File: src/rtl/controle_pkg.sv
// rtl/controle_pkg.sv - shared state encoding, 7-segment glyphs and password nibble helper
package controle_pkg;

  typedef enum logic [2:0] {
    ENTRADA   = 3'd0,
    ABERTO    = 3'd1,
    ERRO      = 3'd2,
    BLOQUEADO = 3'd3,
    PROGRAMA  = 3'd4
  } estado_t;

  // Segment order gfedcba, active-high
  localparam logic [6:0] SEG_DIGITO [0:9] = '{
    7'b0111111, 7'b0000110, 7'b1011011, 7'b1001111, 7'b1100110,
    7'b1101101, 7'b1111101, 7'b0000111, 7'b1111111, 7'b1101111
  };
  localparam logic [6:0] SEG_A       = 7'b1110111;
  localparam logic [6:0] SEG_E       = 7'b1111001;
  localparam logic [6:0] SEG_B       = 7'b1111100;
  localparam logic [6:0] SEG_P       = 7'b1110011;
  localparam logic [6:0] SEG_APAGADO = 7'b0000000;

  localparam int SENHA_MAX_W = 64;

  // First digit sits in the most significant nibble
  function automatic logic [3:0] digito_senha(input logic [SENHA_MAX_W-1:0] senha,
                                              input int n_digitos,
                                              input int idx);
    return 4'(senha >> (4 * (n_digitos - 1 - idx)));
  endfunction

endpackage

File: src/rtl/decod_7seg.sv
// rtl/decod_7seg.sv - combinational decimal digit to 7-segment decoder, blank above 9
module decod_7seg
  import controle_pkg::*;
(
  input  logic [3:0] i_digito,
  output logic [6:0] o_seg
);

  always_comb begin
    o_seg = SEG_APAGADO;
    if (i_digito <= 4'd9) o_seg = SEG_DIGITO[i_digito];
  end

endmodule

File: src/rtl/controle_acesso.sv
// rtl/controle_acesso.sv - digit-entry lock sequencer with programmable password and timed lockout
module controle_acesso
  import controle_pkg::*;
#(
  parameter int                     N_DIGITOS     = 5,
  parameter int                     MAX_ERROS     = 3,
  parameter int                     T_BLOQUEIO    = 50,
  parameter logic [4*N_DIGITOS-1:0] SENHA_INICIAL = 20'h59060,
  localparam int IW = $clog2(N_DIGITOS + 1),
  localparam int EW = $clog2(MAX_ERROS + 1),
  localparam int TW = (T_BLOQUEIO > 1) ? $clog2(T_BLOQUEIO) : 1
)(
  input  logic          i_clk,
  input  logic          i_reset,
  input  logic [3:0]    i_numero,
  input  logic          i_insere,
  input  logic          i_programa,
  output logic          o_ledErro,
  output logic          o_ledAberto,
  output logic [EW-1:0] o_tentativas,
  output logic [6:0]    o_display
);

  estado_t                r_estado, w_estado_n;
  logic [IW-1:0]          r_idx, w_idx_n;
  logic [EW-1:0]          r_erros, w_erros_n;
  logic                   r_falha, w_falha_n;
  logic [TW-1:0]          r_timer, w_timer_n;
  logic                   r_insere_d;
  logic [4*N_DIGITOS-1:0] r_senha, w_senha_n;
  logic [4*N_DIGITOS-1:0] r_nova, w_nova_n, w_nova_ins;

  logic       w_ev, w_ultimo, w_erro_digito, w_ultimo_erro;
  logic [3:0] w_digito_senha, w_idx_digito;
  logic [6:0] w_seg_idx;

  assign w_ev           = i_insere & ~r_insere_d;
  assign w_ultimo       = (r_idx == IW'(N_DIGITOS - 1));
  assign w_digito_senha = digito_senha(64'(r_senha), N_DIGITOS, int'(r_idx));
  assign w_erro_digito  = (i_numero != w_digito_senha) || (i_numero > 4'd9);
  assign w_ultimo_erro  = (r_erros == EW'(MAX_ERROS - 1));
  assign w_idx_digito   = 4'(r_idx);

  always_ff @(posedge i_clk or negedge i_reset) begin
    if (!i_reset) r_estado <= ENTRADA;
    else          r_estado <= w_estado_n;
  end

  always_ff @(posedge i_clk or negedge i_reset) begin
    if (!i_reset) begin
      r_idx      <= '0;
      r_erros    <= '0;
      r_falha    <= 1'b0;
      r_timer    <= '0;
      r_insere_d <= 1'b0;
      r_senha    <= SENHA_INICIAL;
      r_nova     <= '0;
    end else begin
      r_idx      <= w_idx_n;
      r_erros    <= w_erros_n;
      r_falha    <= w_falha_n;
      r_timer    <= w_timer_n;
      r_insere_d <= i_insere;
      r_senha    <= w_senha_n;
      r_nova     <= w_nova_n;
    end
  end

  // Shadow copy with the digit at the current position replaced
  always_comb begin
    w_nova_ins = r_nova;
    for (int i = 0; i < N_DIGITOS; i++) begin
      if (r_idx == IW'(i)) w_nova_ins[4*(N_DIGITOS-1-i) +: 4] = i_numero;
    end
  end

  always_comb begin
    w_estado_n = r_estado;
    w_idx_n    = r_idx;
    w_erros_n  = r_erros;
    w_falha_n  = r_falha;
    w_timer_n  = r_timer;
    w_senha_n  = r_senha;
    w_nova_n   = r_nova;
    case (r_estado)
      ENTRADA: begin
        if (w_ev) begin
          if (w_ultimo) begin
            w_idx_n   = '0;
            w_falha_n = 1'b0;
            if (!(r_falha || w_erro_digito)) begin
              w_estado_n = ABERTO;
              w_erros_n  = '0;
            end else if (w_ultimo_erro) begin
              w_estado_n = BLOQUEADO;
              w_timer_n  = TW'(T_BLOQUEIO - 1);
              w_erros_n  = EW'(MAX_ERROS);
            end else begin
              w_estado_n = ERRO;
              w_erros_n  = r_erros + EW'(1);
            end
          end else begin
            w_idx_n   = r_idx + IW'(1);
            w_falha_n = r_falha | w_erro_digito;
          end
        end
      end
      ERRO: begin
        if (w_ev) w_estado_n = ENTRADA;
      end
      ABERTO: begin
        if (w_ev) begin
          w_idx_n    = '0;
          w_estado_n = i_programa ? PROGRAMA : ENTRADA;
        end
      end
      PROGRAMA: begin
        if (w_ev) begin
          if (i_numero > 4'd9) begin
            w_estado_n = ABERTO;
            w_idx_n    = '0;
          end else begin
            w_nova_n = w_nova_ins;
            if (w_ultimo) begin
              w_senha_n  = w_nova_ins;
              w_estado_n = ENTRADA;
              w_idx_n    = '0;
            end else begin
              w_idx_n = r_idx + IW'(1);
            end
          end
        end
      end
      BLOQUEADO: begin
        if (r_timer == '0) begin
          w_estado_n = ENTRADA;
          w_erros_n  = '0;
          w_idx_n    = '0;
        end else begin
          w_timer_n = r_timer - TW'(1);
        end
      end
      default: w_estado_n = ENTRADA;
    endcase
  end

  decod_7seg u_decod_idx (
    .i_digito (w_idx_digito),
    .o_seg    (w_seg_idx)
  );

  assign o_ledErro    = (r_estado == ERRO) || (r_estado == BLOQUEADO);
  assign o_ledAberto  = (r_estado == ABERTO);
  assign o_tentativas = EW'(MAX_ERROS) - r_erros;

  always_comb begin
    o_display = SEG_APAGADO;
    case (r_estado)
      ENTRADA:   o_display = w_seg_idx;
      ABERTO:    o_display = SEG_A;
      ERRO:      o_display = SEG_E;
      BLOQUEADO: o_display = SEG_B;
      PROGRAMA:  o_display = SEG_P;
      default:   o_display = SEG_APAGADO;
    endcase
  end

endmodule

File: config.mk
export PLATFORM = ihp-sg13g2
export DESIGN_NAME = controle_acesso
export DESIGN_NICKNAME = d
export VERILOG_FILES = /design/src/rtl/controle_pkg.sv /design/src/rtl/decod_7seg.sv /design/src/rtl/controle_acesso.sv
export SDC_FILE = /design/constraint.sdc
export NUM_CORES = 1
export LEC_CHECK = 0
export BUFFER_PORTS_ARGS = -buffer_cell sg13g2_buf_4
export CAP_MARGIN = 20
export CORE_ASPECT_RATIO = 1.4
export CORE_UTILIZATION = 30
export CTS_CLUSTER_DIAMETER = 40
export CTS_CLUSTER_SIZE = 4
export DETAILED_ROUTE_END_ITERATION = 8
export PLACE_DENSITY = 0.48
export SYNTH_ARGS = -nofsm -noshare
export SYNTH_HDL_FRONTEND = slang
export SYNTH_SLANG_ARGS = --single-unit
File: constraint.sdc
create_clock -name i_clk -period 1.2 [get_ports i_clk]
set_input_delay 0 -clock i_clk [delete_from_list [all_inputs] [get_ports i_clk]]
set_output_delay 0 -clock i_clk [all_outputs]
set_load 0.05 [all_outputs]
File: ihp-sg13g2_excerpts/config.mk
# Some lines of ihp-sg13g2/config.mk
# A value set with ?= is a default, which the design's own settings replace.
export DONT_USE_CELLS += \
sg13g2_lgcp_1 \
sg13g2_sighold \
sg13g2_slgcp_1 \
sg13g2_dfrbp_2
export IO_PLACER_V ?= Metal2
export IO_PLACER_H ?= Metal3
export MIN_ROUTING_LAYER    ?= Metal2
export MAX_ROUTING_LAYER    ?= Metal5
File: ihp-sg13g2_excerpts/tech.lef
# Some lines of ihp-sg13g2/lef/sg13g2_tech.lef
LAYER Metal1
  TYPE ROUTING ;
  DIRECTION HORIZONTAL ;
  PITCH 0.42 ;
  WIDTH 0.16 ;
END Metal1
LAYER Metal2
  TYPE ROUTING ;
  DIRECTION VERTICAL ;
  PITCH 0.48 ;
  WIDTH 0.20 ;
END Metal2
LAYER Metal3
  TYPE ROUTING ;
  DIRECTION HORIZONTAL ;
  PITCH 0.42 ;
  WIDTH 0.20 ;
END Metal3
LAYER Metal4
  TYPE ROUTING ;
  DIRECTION VERTICAL ;
  PITCH 0.48 ;
  WIDTH 0.20 ;
END Metal4
LAYER Metal5
  TYPE ROUTING ;
  DIRECTION HORIZONTAL ;
  PITCH 0.42 ;
  WIDTH 0.20 ;
END Metal5
# Some lines of ihp-sg13g2/lef/sg13g2_stdcell.lef
SITE CoreSite
  CLASS CORE ;
  SIZE 0.48 BY 3.78 ;
END CoreSite
File: ihp-sg13g2_excerpts/setRC.tcl
# Some lines of ihp-sg13g2/setRC.tcl
# Resistance in kohm and capacitance in pF, per um of wire. Final timing uses extracted values instead.
set_layer_rc -layer Metal2 -resistance 2.53519E-03 -capacitance 1.69121E-04
set_layer_rc -layer Metal3 -resistance 1.54329E-03 -capacitance 1.82832E-04
set_layer_rc -layer Metal4 -resistance 6.31424E-04 -capacitance 1.66454E-04
set_layer_rc -layer Metal5 -resistance 6.84051E-04 -capacitance 8.57431E-05
set_wire_rc -signal -resistance 2.07259E-03 -capacitance 1.73072E-04
set_wire_rc -clock -resistance 2.48603E-03 -capacitance 1.44812E-04
File: ihp-sg13g2_excerpts/cells.lib
/* An excerpt, not the whole library; the values are those that the flow read. It holds, for a
   selection of cell families, the type with the most instances after synthesis (run 1). It also
   covers part of the worst setup path after synthesis (run 1). Delay tables are given for some arcs
   of that path, cut to the rows and columns near its slews and loads. Further tables are examples,
   with their first few index points only. Other cells, attributes and tables are omitted. */
/* ihp-sg13g2/lib/sg13g2_stdcell_typ_1p20V_25C.lib */
library (sg13g2_stdcell_typ_1p20V_25C) {
  delay_model : table_lookup;
  capacitive_load_unit (1,pf);
  leakage_power_unit : "1pW";
  time_unit : "1ns";
  voltage_unit : "1V";
  input_threshold_pct_fall : 50;
  input_threshold_pct_rise : 50;
  nom_temperature : 25;
  nom_voltage : 1.2;
  output_threshold_pct_fall : 50;
  output_threshold_pct_rise : 50;
  slew_lower_threshold_pct_fall : 20;
  slew_lower_threshold_pct_rise : 20;
  slew_upper_threshold_pct_fall : 80;
  slew_upper_threshold_pct_rise : 80;
  operating_conditions (sg13g2_stdcell_typ_1p20V_25C) {
    process : 1;
    temperature : 25;
    voltage : 1.2;
  }
  lu_table_template (TIMING_DELAY_7x7ds1) {
    variable_1 : input_net_transition;
    variable_2 : total_output_net_capacitance;
  }
  power_lut_template (passive_POWER_7x1ds1) {
    variable_1 : input_transition_time;
  }
  cell (sg13g2_a21oi_1) {
    area : 9.072;
    cell_leakage_power : 114.477;
    pin (Y) {
      direction : "output";
      function : "!((A1*A2)+B1)";
      timing () {
        related_pin : "A2";
        timing_sense : negative_unate;
        timing_type : combinational;
        cell_rise (TIMING_DELAY_7x7ds1) {
          index_1 ("0.0186, 0.0966");
          index_2 ("0.001, 0.0234");
          values ( \
            "0.0549455, 0.186451", \
            "0.0831245, 0.219637" \
          );
        }
      }
    }
    pin (A1) {
      direction : "input";
      capacitance : 0.00301392;
    }
    pin (A2) {
      direction : "input";
      capacitance : 0.00304949;
    }
    pin (B1) {
      direction : "input";
      capacitance : 0.00287829;
    }
  }
  cell (sg13g2_and2_1) {
    area : 9.072;
    pin (X) {
      direction : "output";
      function : "(A*B)";
      timing () {
        related_pin : "B";
        timing_sense : positive_unate;
        timing_type : combinational;
        cell_rise (TIMING_DELAY_7x7ds1) {
          index_1 ("0.3294, 0.6408");
          index_2 ("0.001, 0.0234");
          values ( \
            "0.153264, 0.226618", \
            "0.194895, 0.275986" \
          );
        }
      }
    }
    pin (A) {
      direction : "input";
      capacitance : 0.00254256;
    }
    pin (B) {
      direction : "input";
      capacitance : 0.00253612;
    }
  }
  cell (sg13g2_buf_1) {
    area : 7.2576;
    pin (X) {
      direction : "output";
      function : "A";
      timing () {
        related_pin : "A";
        timing_sense : positive_unate;
        timing_type : combinational;
        cell_rise (TIMING_DELAY_7x7ds1) {
          index_1 ("0.0186, 0.0966, 0.174");
          index_2 ("0.0234, 0.039");
          values ( \
            "0.115315, 0.158891", \
            "0.149228, 0.192875", \
            "0.170779, 0.214343" \
          );
        }
      }
    }
    pin (A) {
      direction : "input";
      capacitance : 0.00226339;
    }
  }
  cell (sg13g2_dfrbpq_1) {
    area : 48.9888;
    cell_leakage_power : 510.516;
    pin (Q) {
      direction : "output";
      function : "IQ";
      timing () {
        related_pin : "CLK";
        timing_sense : non_unate;
        timing_type : rising_edge;
        cell_rise (TIMING_DELAY_7x7ds1) {
          index_1 ("0.0186, 0.0966, 0.174");
          index_2 ("0.001, 0.0234, 0.039");
          values ( \
            "0.156312, 0.221556, 0.264872", \
            "0.193883, 0.259702, 0.303134", \
            "0.219552, 0.28525, 0.328671" \
          );
        }
      }
    }
    pin (CLK) {
      direction : "input";
      capacitance : 0.00276968;
      internal_power () {
        rise_power (passive_POWER_7x1ds1) {
          index_1 ("0.0186, 0.0966");
          values ( \
            "0.0110468, 0.0106605" \
          );
        }
      }
    }
    pin (D) {
      direction : "input";
      capacitance : 0.00141962;
    }
    pin (RESET_B) {
      direction : "input";
      capacitance : 0.00508666;
    }
    ff (IQ,IQN) {
      clear : "RESET_B'";
      clocked_on : "CLK";
      next_state : "D";
    }
  }
  cell (sg13g2_mux2_1) {
    area : 18.144;
    cell_leakage_power : 246.339;
    pin (X) {
      direction : "output";
      function : "(!S*A0)+(S*A1)";
    }
    pin (A0) {
      direction : "input";
      capacitance : 0.00278055;
    }
    pin (A1) {
      direction : "input";
      capacitance : 0.00288461;
    }
    pin (S) {
      direction : "input";
      capacitance : 0.00505031;
    }
  }
  cell (sg13g2_nor2_1) {
    area : 7.2576;
    cell_leakage_power : 82.9235;
    pin (Y) {
      direction : "output";
      function : "!(A+B)";
      timing () {
        related_pin : "A";
        timing_sense : negative_unate;
        timing_type : combinational;
        cell_fall (TIMING_DELAY_7x7ds1) {
          index_1 ("0.174, 0.3294, 0.6408");
          index_2 ("0.001, 0.0234");
          values ( \
            "0.0665129, 0.158645", \
            "0.0866908, 0.21205", \
            "0.113926, 0.290583" \
          );
        }
      }
    }
    pin (A) {
      direction : "input";
      capacitance : 0.00304068;
    }
    pin (B) {
      direction : "input";
      capacitance : 0.00291906;
    }
  }
}
# == Yosys cells after proc, flatten, opt, wreduce, memory -nomap -nowiden ==
# Memories as Yosys holds them, arrays and structs flattened.
# Cells that the tools add are included.
# Widths: inputs -> output; s select.
# totals
elab_cells,97
romBits,112
out_inout_bits,11
inputBits,8
reg_bits,56
mem_count,1
# mem_list
name,depth,width,rd,rd_ports_with_merged_regs,wr,line,rtl
(name not given),16,7,1,0,0,decod_7seg.sv:11,if (i_digito <= 4'd9) o_seg = SEG_DIGITO[i_digito];
# op_classes
mux,39
n_lt_le_gt_ge,3
n_reduce_logical,15
shifts,1
bitwise_logic,5
add_sub_neg,5
n_eq_ne,20
# ops
op,n
$mux 3,13
$pmux 7 s5,1
$shr 20x32->4,1
$mux 6,5
$mux 7,3
$mux 4,5
$ne 2x2->1 const B,8
$pmux 3 s5,1
$eq 3x2->1 const B,4
$mux 2,6
$pmux 3 s4,1
$pmux 6 s2,1
$reduce_and 4->1,2
$reduce_and 7->1,1
$eq 3x1->1 const B,2
$eq 3x3->1 const B,2
$logic_not 3->1,2
$logic_not 6->1,1
$reduce_and 6->1,1
$sub 6x1->6 const B,1
$ge 5x5->1 const B,1
$not 3->5,1
$reduce_and 5->1,1
$gt 4x4->1 const B,1
19 further kinds,23

# == Logic depth before layout (Yosys ltp) ==
# Gate-level depths: netlist (run 1).
# depth
depth_word,9
ltp_mapped,10
ltp_nobuf,7

# == Modules after synthesis ==
# Synthesis (run 1) repeated with hierarchy kept, for this count alone.
# hier_totals
hier_cells,358
area_unflattened_um2,5729.6
# by_module_without_submodules
mod,seq_area_each_um2,cells_each,area_per_inst_um2,n_inst
controle_acesso,2547.4,333,5455.7,1
decod_7seg,0.0,25,273.9,1

# == Least setup slack after synthesis (run 1) ==
# No wires, ideal clock.
# synth_path
path_kind,reg-to-reg
start,register r_estado[1]
end,register r_timer[4]
setup_time_ns,0.119
path_slack_ns,-0.342
path_buffers,1
arrival_ns,1.423
period_less_slack_ns,1.542
stages_incl_launch_ff,8
required_time_ns,1.081
path_cell_list,dfrbpq_1 > nor2b_1 > and2_1 > buf_1 > nor3_2 > a21oi_1 > nor2_1 > a21o_1
# synth_via
elab_chain_cells,3
word_cells_on_any_way,10
cone_classes,6 x eq/ne; 1 x mux; 3 x reduce/logical
# synth_rtl
element,line,rtl
"start, declared",controle_acesso.sv:24,"estado_t r_estado, w_estado_n;"
"start signal, assigned",controle_acesso.sv:46,else r_estado <= w_estado_n;
$eq 3x2->1 or $logic_not 3->1 (tied branches),controle_acesso.sv:85,case (r_estado)
$ne 2x2->1 (no line) or $reduce_bool 2->1 (tied branches),--,
$reduce_and 6->1 (no line),--,
"end signal, assigned",controle_acesso.sv:62,r_timer <= w_timer_n;
"end, declared",controle_acesso.sv:28,"logic [TW-1:0] r_timer, w_timer_n;"
# Parallel ways exist; a longest one is shown, timed or not.
# A chain may end at the register's enable or synchronous reset.

# == Final worst setup path (run 1) ==
# layout_path
start,register r_idx[2]
end,register r_erros[0]
# layout_via
elab_chain_cells,9
word_cells_on_any_way,12
cone_classes,1 x add/sub; 3 x eq/ne; 1 x shift; 4 x mux; 3 x reduce/logical
# layout_rtl
element,line,rtl
"start, declared",controle_acesso.sv:25,"logic [IW-1:0] r_idx, w_idx_n;"
"start signal, assigned",controle_acesso.sv:59,r_idx <= w_idx_n;
$sub 3x3->4,controle_pkg.sv:29,return 4'(senha >> (4 * (n_digitos - 1 - idx)));
$shr 20x32->4,controle_pkg.sv:29,
$ne 4x4->1,controle_acesso.sv:40,assign w_erro_digito = (i_numero != w_digito_senha) || (i_numero > 4'd9);
$logic_or 1x1->1,controle_acesso.sv:40,
$logic_or 1x1->1,controle_acesso.sv:91,if (!(r_falha || w_erro_digito)) begin
$mux 2,controle_acesso.sv:91,
$mux 2,controle_acesso.sv:88,if (w_ultimo) begin
$mux 2,controle_acesso.sv:87,if (w_ev) begin
$pmux 2 s2,controle_acesso.sv:85,
"end signal, assigned",controle_acesso.sv:60,r_erros <= w_erros_n;
"end, declared",controle_acesso.sv:26,"logic [EW-1:0] r_erros, w_erros_n;"
# Parallel ways exist; a longest one is shown, timed or not. The select of a mux whose other input is x is not followed.

# == Use of the excerpt's cells after synthesis (run 1) ==
# synth_cell_usage
cell_type,n,total_area_um2
dfrbpq_1,52,2547.4
a21oi_1,33,299.4
mux2_1,31,562.5
nor2_1,31,225.0
and2_1,8,72.6
buf_1,6,43.5
other types (28),151,1574.8
all cells,312,5325.2

# == Cell delays on the worst setup path before layout (run 1) ==
# No wires, ideal clock.
# synth_launch
path_kind,reg-to-reg
launch_clock_arrival_ns,0.0000
# synth_arcs
cell_type,pins,edges,input_slew_ns,output_load_pF,cell_delay_ns
dfrbpq_1,CLK -> Q,rise -> rise,0.0000,0.0259,0.2195
nor2b_1,B_N -> Y,rise -> rise,0.1132,0.0618,0.4632
and2_1,B -> X,rise -> rise,0.5167,0.0023,0.1828
buf_1,A -> X,rise -> rise,0.0374,0.0242,0.1256
nor3_2,B -> Y,rise -> fall,0.1068,0.0144,0.0772
a21oi_1,A2 -> Y,fall -> rise,0.0507,0.0178,0.1668
nor2_1,A -> Y,rise -> fall,0.1749,0.0028,0.0739
a21o_1,A2 -> X,fall -> fall,0.0480,0.0014,0.1136
# synth_path_end
arrival_ns,1.4226
required_time_ns,1.0809
path_slack_ns,-0.3418

==> results.sh, run 1 <==
export IMPL_violations="setup timing"
export IMPL_clock_sinks=52
export IMPL_gp_congestion=0.459
export IMPL_seq_area_frac_synth_pct=47.8
export IMPL_yosys_top_cells_count="dfrbpq_1, a21oi_1, mux2_1, nor2_1, nand2_1"
export IMPL_critPathArrivalTime_ps=1380
export IMPL_finalWirelength_um=10700
export IMPL_syn_area_per_cell_um2=17.1
export IMPL_drt_initial_drc_count=184
export IMPL_grt_overflow=0
export IMPL_layout_cells_non_filler=412
export IMPL_n_tap_cell=0
export IMPL_syn_instance_count=312
export IMPL_yosysWarnings=1
export IMPL_drc_errors=0
export IMPL_clk_pin_slew_ps=30
export IMPL_clk_latency_ps=180
export IMPL_status="complete, but fails checks"
export IMPL_drv_fanout=0
export IMPL_yosys_area_top_type="dfrbpq_1"
export IMPL_ant_nets=0
export IMPL_top_usage_layer="Metal2"
export IMPL_layout_nets=418
export IMPL_final_cell_area_um2=6590
export IMPL_metal2_usage_pct=14.3
export IMPL_startpoint_type="flip-flop"
export IMPL_numPortBuffers=18
export IMPL_drt_metal2_wl_um=5970
export IMPL_slew_violations=0
export IMPL_place_hpwl_um=8220
export IMPL_slew_headroom_pct=91.1
export IMPL_worstPathRequired_ps=1260
export IMPL_cts_tree="done"
export IMPL_grt_max_degree=9
export IMPL_place_area_um2=6040
export IMPL_clk_path_buf_depth=2
export IMPL_first_pass_iters=4
export IMPL_placedCellCount=392
export IMPL_worst_hold_path_type="input port to asynchronous set/reset pin"
export IMPL_finalPower_mw=6.97
export IMPL_vias_per_cell=6.27
export IMPL_max_freq_mhz=760
export IMPL_syn_area_um2=5330
export IMPL_tightestPinTransition_ps=222
export IMPL_die_h_um=193
export IMPL_metal4_usage_pct=0.146
export IMPL_finalHoldViolations=0
export IMPL_powerDensity_nw_per_um2=1060
export IMPL_die_w_um=148
export IMPL_finalCriticalPeriod_ps=1310
export IMPL_cts_root_buf="buf_8"
export IMPL_end_kind="flip-flop"
export IMPL_floorplan_die_area_um2=28400
export IMPL_route_vias_total=2584
export IMPL_metal3_length_um=4420
export IMPL_p_leak_nw=708
export IMPL_fin_crit_sh_pct=110
export IMPL_ys_types=34
export IMPL_post_synth_top_count_cell="dfrbpq_1"
export IMPL_rsz0062_at_grt="yes"
export IMPL_cap_violations=0
export IMPL_ir_worst_vdd_uv=9770
export IMPL_wl_per_cell_um=26.0
export IMPL_grt_pass1_vias=2657
export IMPL_yosys_most_used_dff="dfrbpq_1"
export IMPL_fin_skew_ps=3.46
export IMPL_grt_antenna_before_repair=0
export IMPL_syn_to_final_growth_pct=23.8
export IMPL_worstSetupPathType="flip-flop to flip-flop"
export IMPL_grt_pass1_wl_um=17200
export IMPL_yosys_register_bits=52
export IMPL_htreeDepth=3
export IMPL_boundaryPins=19
export IMPL_grt_use_metal3_pct=8.01
export IMPL_numCtsBuffers=9
export IMPL_grtUsageTotal_pct=5.42
export IMPL_wl_metal4_um=336
export IMPL_antenna_cells=0
export IMPL_finalSetupViolCount=11
export IMPL_start_util_pct=30.6
export IMPL_synth_top_area_share_pct=47.8
export IMPL_layout_drive_gt1_share_pct=22.3
export IMPL_synth_nets=320
export IMPL_ys_top_cells_by_area="dfrbpq_1, mux2_1, a21oi_1"
export IMPL_coreArea_um2=17400
export IMPL_critical_path_max_fanout=6
export IMPL_fin_ws_ps=-115
export IMPL_rows=41
critical path: stages (launching register included):
cell,delay [ps]
dfrbpq_2,230
mux2_1,170
and2_1,80
or4_1,200
a22oi_1,120
buf_1,90
and3_2,160
nand2b_1,100
o21ai_1,60
timing repair:
action	4_1_cts	5_1_grt
pin swaps	4	12
setup endpoints to repair	34	44
resized for setup	10	28
setup buffers	1	4
hold buffers	2	0
hold endpoints to repair	2	0
cell families (layout without fill, tap and decap cells):
| kind of cell | after synthesis | after routing | share of synthesized area, % |
|---|---|---|---|
| simple gates | 130 | 130 | 22.0 |
| compound gates | 72 | 72 | 13.4 |
| flops | 52 | 52 | 47.8 |
| mux | 31 | 31 | 10.6 |
| buf+inv | 25 | 125 | 5.62 |
| xor+xnor | 2 | 2 | 0.545 |
power by group:
| part | internal (mW) | total, mW | switching [mW] |
|---|---|---|---|
| registers | 2.89 | 3.10 | 0.214 |
| logic | 1.35 | 2.84 | 1.49 |
| clock network | 0.562 | 1.02 | 0.455 |
state kept, by name, summed over array words and instances, names as in the netlist:
name,count
r_senha,20
r_falha,1
r_timer,6
r_estado,3
r_idx,3
r_nova,16
r_erros,2
r_insere_d,1
layer usage:
layer | vias up | part of all wire [%]
Metal3 | 50 | 41
Metal1 | 1334 | -
Metal2 | 1200 | 56
Metal5 | - | 0
Metal4 | 0 | 3.1
cells in the final DEF, fill, tap and decap left out, drive strengths merged:
master	synthesis	routed
xor2	2	2
nor3	8	8
mux2	31	31
or3	1	1
inv	7	11
nand3	4	4
nand2	28	28
nand2b	16	16
dfrbpq	52	52
a21oi	33	33
and4	2	2
buf	18	112
nand4	3	3
and3	5	5
or4	1	1
a221oi	7	7
nor4	2	2
nor2b	14	14
or2	3	3
nand3b	2	2
a22oi	3	3
a21o	5	5
nor2	33	33
dlygate4sd3	0	2
o21ai	24	24
and2	8	8
through the flow:
step / setup slack (ps) / hold slack, ps / util [%] / TNS (ps)
finish: -115 / 34.8 / 37.9 / -1020
detailed placement: -170 / 100 / 34.7 / -1870
global placement: -152 / 98.0 / 34.7 / -1690
global route: -205 / 14.7 / 37.9 / -2090
CTS: -134 / 31.1 / 36.6 / -1280
floorplan: -58.5 / 32.2 / - / -60.5
worst paths after layout:
path | start | endpoint | slack (ps) | depth (start not counted)
min in group i_clk | i_numero[0] | r_nova[4] | 40 | 2
max in group asynchronous | i_reset | r_nova[6] | 820 | 3
max reg2reg | r_idx[2] | r_erros[0] | -110 | 8
min | i_reset | r_senha[9] | 30 | 1
min reg2reg | r_nova[16] | r_senha[16] | 270 | 1
max | r_idx[2] | r_erros[0] | -110 | 8
final cells by class:
type	instances	area, um^2
fillers	1132	10800
multi-input cells	235	2550
clock buffers	9	212
inverters	7	38.1
flip-flops and latches	52	2560
repair buffers	105	1220
clock inverters	4	21.8
Power figures use the tool's default switching activity.
==> run 2, diff against run 1 <==
--- a/config.mk
+++ b/config.mk
@@ -7,12 +7,12 @@
 export LEC_CHECK = 0
 export BUFFER_PORTS_ARGS = -buffer_cell sg13g2_buf_4
 export CAP_MARGIN = 20
-export CORE_ASPECT_RATIO = 1.4
+export CORE_ASPECT_RATIO = 1.2
 export CORE_UTILIZATION = 30
 export CTS_CLUSTER_DIAMETER = 40
-export CTS_CLUSTER_SIZE = 4
 export DETAILED_ROUTE_END_ITERATION = 8
 export PLACE_DENSITY = 0.48
+export SKIP_CTS_REPAIR_TIMING = 1
 export SYNTH_ARGS = -nofsm -noshare
 export SYNTH_HDL_FRONTEND = slang
 export SYNTH_SLANG_ARGS = --single-unit
==> run 2 against run 1 <==
  * The run still ends with setup timing unresolved
  * Combinational power decreased by 5%
  * Clock-buffer cell count increased by 3
  * Clock skew about the same
  * Critical path type unchanged
  * Largest power group unchanged
==> results.sh, run 2 (synthesis results as in run 1) <==
export IMPL_status="complete, but fails checks"
export IMPL_violations="setup timing"
export IMPL_fin_skew_ps=3.57
export IMPL_rr_startpoint="r_idx[2]"
export IMPL_layout_drive_gt1_share_pct=20.6
export IMPL_clk_pin_slew_ps=30
export IMPL_slowest_delay_ps=220
export IMPL_cap_violations=0
export IMPL_worstHoldPathCells=3
export IMPL_htreeDepth=3
export IMPL_powerDensity_nw_per_um2=1060
export IMPL_slew_violations=0
export IMPL_grt_overflow=0
export IMPL_finalHoldViolations=0
export IMPL_route_vias_total=2522
export IMPL_fin_crit_sh_pct=110
export IMPL_rows=38
export IMPL_die_w_um=157
export IMPL_die_h_um=181
export IMPL_cp_buffers_inverters=1
export IMPL_clk_latency_ps=180
export IMPL_worstPathRequired_ps=1260
export IMPL_slew_headroom_pct=90.0
export IMPL_coreArea_um2=17400
export IMPL_grt_antenna_before_repair=0
export IMPL_critPathTopFamily="simple AND/OR/NAND/NOR gates"
export IMPL_ir_worst_vdd_uv=9580
export IMPL_cp_slowest_cell="dfrbpq_2"
export IMPL_clk_path_buf_depth=2
export IMPL_path_cells="mux2_1 -> and2_1 -> or4_1 -> a22oi_1 -> nand4_1 -> buf_2 -> a21o_1"
export IMPL_max_freq_mhz=758
export IMPL_drt_initial_drc_count=143
export IMPL_largest_reg_flops=20
export IMPL_p_leak_nw=720
export IMPL_critical_path_max_fanout=6
export IMPL_cts_root_buf="buf_8"
export IMPL_grt_pass1_wl_um=16700
export IMPL_finalCriticalPeriod_ps=1320
export IMPL_clock_sinks=52
export IMPL_finalWirelength_um=10600
export IMPL_final_common_cell="buf_1"
export IMPL_fin_ws_ps=-118
export IMPL_layout_nets=410
export IMPL_reg2reg_depth=7
export IMPL_startpoint_type="flip-flop"
export IMPL_holdWs_ps=16.4
export IMPL_gp_congestion=0.459
export IMPL_hold_path_end="r_estado[2]"
export IMPL_layout_common_cells="buf_1, dfrbpq_1, mux2_1"
export IMPL_numPortBuffers=18
export IMPL_start_util_pct=30.6
export IMPL_hold_path_startpoint="i_programa"
export IMPL_top_regs="r_senha: 20 flops, r_nova: 16 flops, r_timer: 6 flops"
export IMPL_worstSetupPathType="flip-flop to flip-flop"
export IMPL_tightestPinTransition_ps=250
export IMPL_ant_nets=0
export IMPL_grt_max_degree=9
export IMPL_grtUsageTotal_pct=5.23
export IMPL_regToRegEndpoint="r_timer[4]"
export IMPL_place_hpwl_um=8180
export IMPL_end_kind="flip-flop"
export IMPL_place_ws_ps=-210
export IMPL_boundaryPins=19
export IMPL_num_fill_cells=1105
export IMPL_reg2reg_slack_ps=-120
export IMPL_critPathArrivalTime_ps=1380
export IMPL_drv_fanout=0
export IMPL_n_tap_cell=0
export IMPL_vias_per_cell=6.20
export IMPL_numCtsBuffers=9
export IMPL_worst_hold_path_type="input port to flip-flop"
export IMPL_drc_errors=0
export IMPL_syn_to_final_growth_pct=21.5
export IMPL_rsz0062_at_grt="yes"
export IMPL_wl_per_cell_um=26.0
export IMPL_grt_pass1_vias=2540
export IMPL_finalPower_mw=6.84
export IMPL_setup_tns_ps=-1080
export IMPL_regMostFlops="r_senha"
export IMPL_floorplan_die_area_um2=28300
export IMPL_finalSetupViolCount=12
export IMPL_cts_tree="done"
export IMPL_fin_util_pct=37.2
export IMPL_first_pass_iters=4
export IMPL_antenna_cells=0
-- run 2: changes by cell type in the layout (fill, tap and decap cells not counted), sizes merged --
cell,before,now
dlygate4sd3,2,1
buf,112,108
-- run 2: per-layer routing --
layer | vias to the layer above | share of wire (%) | routed length, um | GRT usage [%]
Metal1 | 1318 | - | - | -
Metal2 | 1147 | 54 | 5730 | 13.3
Metal3 | 55 | 43 | 4590 | 7.89
Metal4 | 2 | 2.3 | 239 | 0.218
Metal5 | - | 0.066 | 7 | 0
-- run 2: power by group --
group	internal [mW]	switching [mW]
clock	0.590	0.449
sequential	2.89	0.211
combinational	1.22	1.48
total	4.70	2.14
-- run 2: area by class of cell --
class / instances / area (um^2) / area share [%]
Sequential cell: 52 / 2550 / 39.5
Clock buffer: 12 / 234 / 3.62
Multi-Input combinational cell: 235 / 2530 / 39.0
Clock inverter: 4 / 21.8 / 0.337
Timing Repair Buffer: 97 / 1090 / 16.9
Inverter: 7 / 38.1 / 0.589
-- run 2: how the worst max path moves through the flow --
stage,start,to,slack [ps],depth (start not counted)
4_1_cts,r_idx[0],r_timer[4],-220,8
5_1_grt,r_idx[0],r_timer[0],-190,7
3_3_place_gp,r_idx[0],r_timer[4],-160,8
6_report,r_idx[2],r_timer[4],-120,7
3_5_place_dp,r_idx[0],r_timer[4],-210,8
2_1_floorplan,r_estado[1],r_estado[0],-60,6
-- run 2: through the flow --
step	instance area, um^2	std cells
global route	6470	407
detailed placement	6010	385
finish	6470	407
floorplan	5350	312
global placement	6010	385
CTS	6270	401
-- run 2: worst register-to-register path, delay by kind of cell, from the launching register on --
family,cells,stage delay [ps]
AOI/OAI and AO/OA,2,220
buffers and inverters,1,150
DFF,1,220
muxes,1,170
and+or+nand+nor,3,460
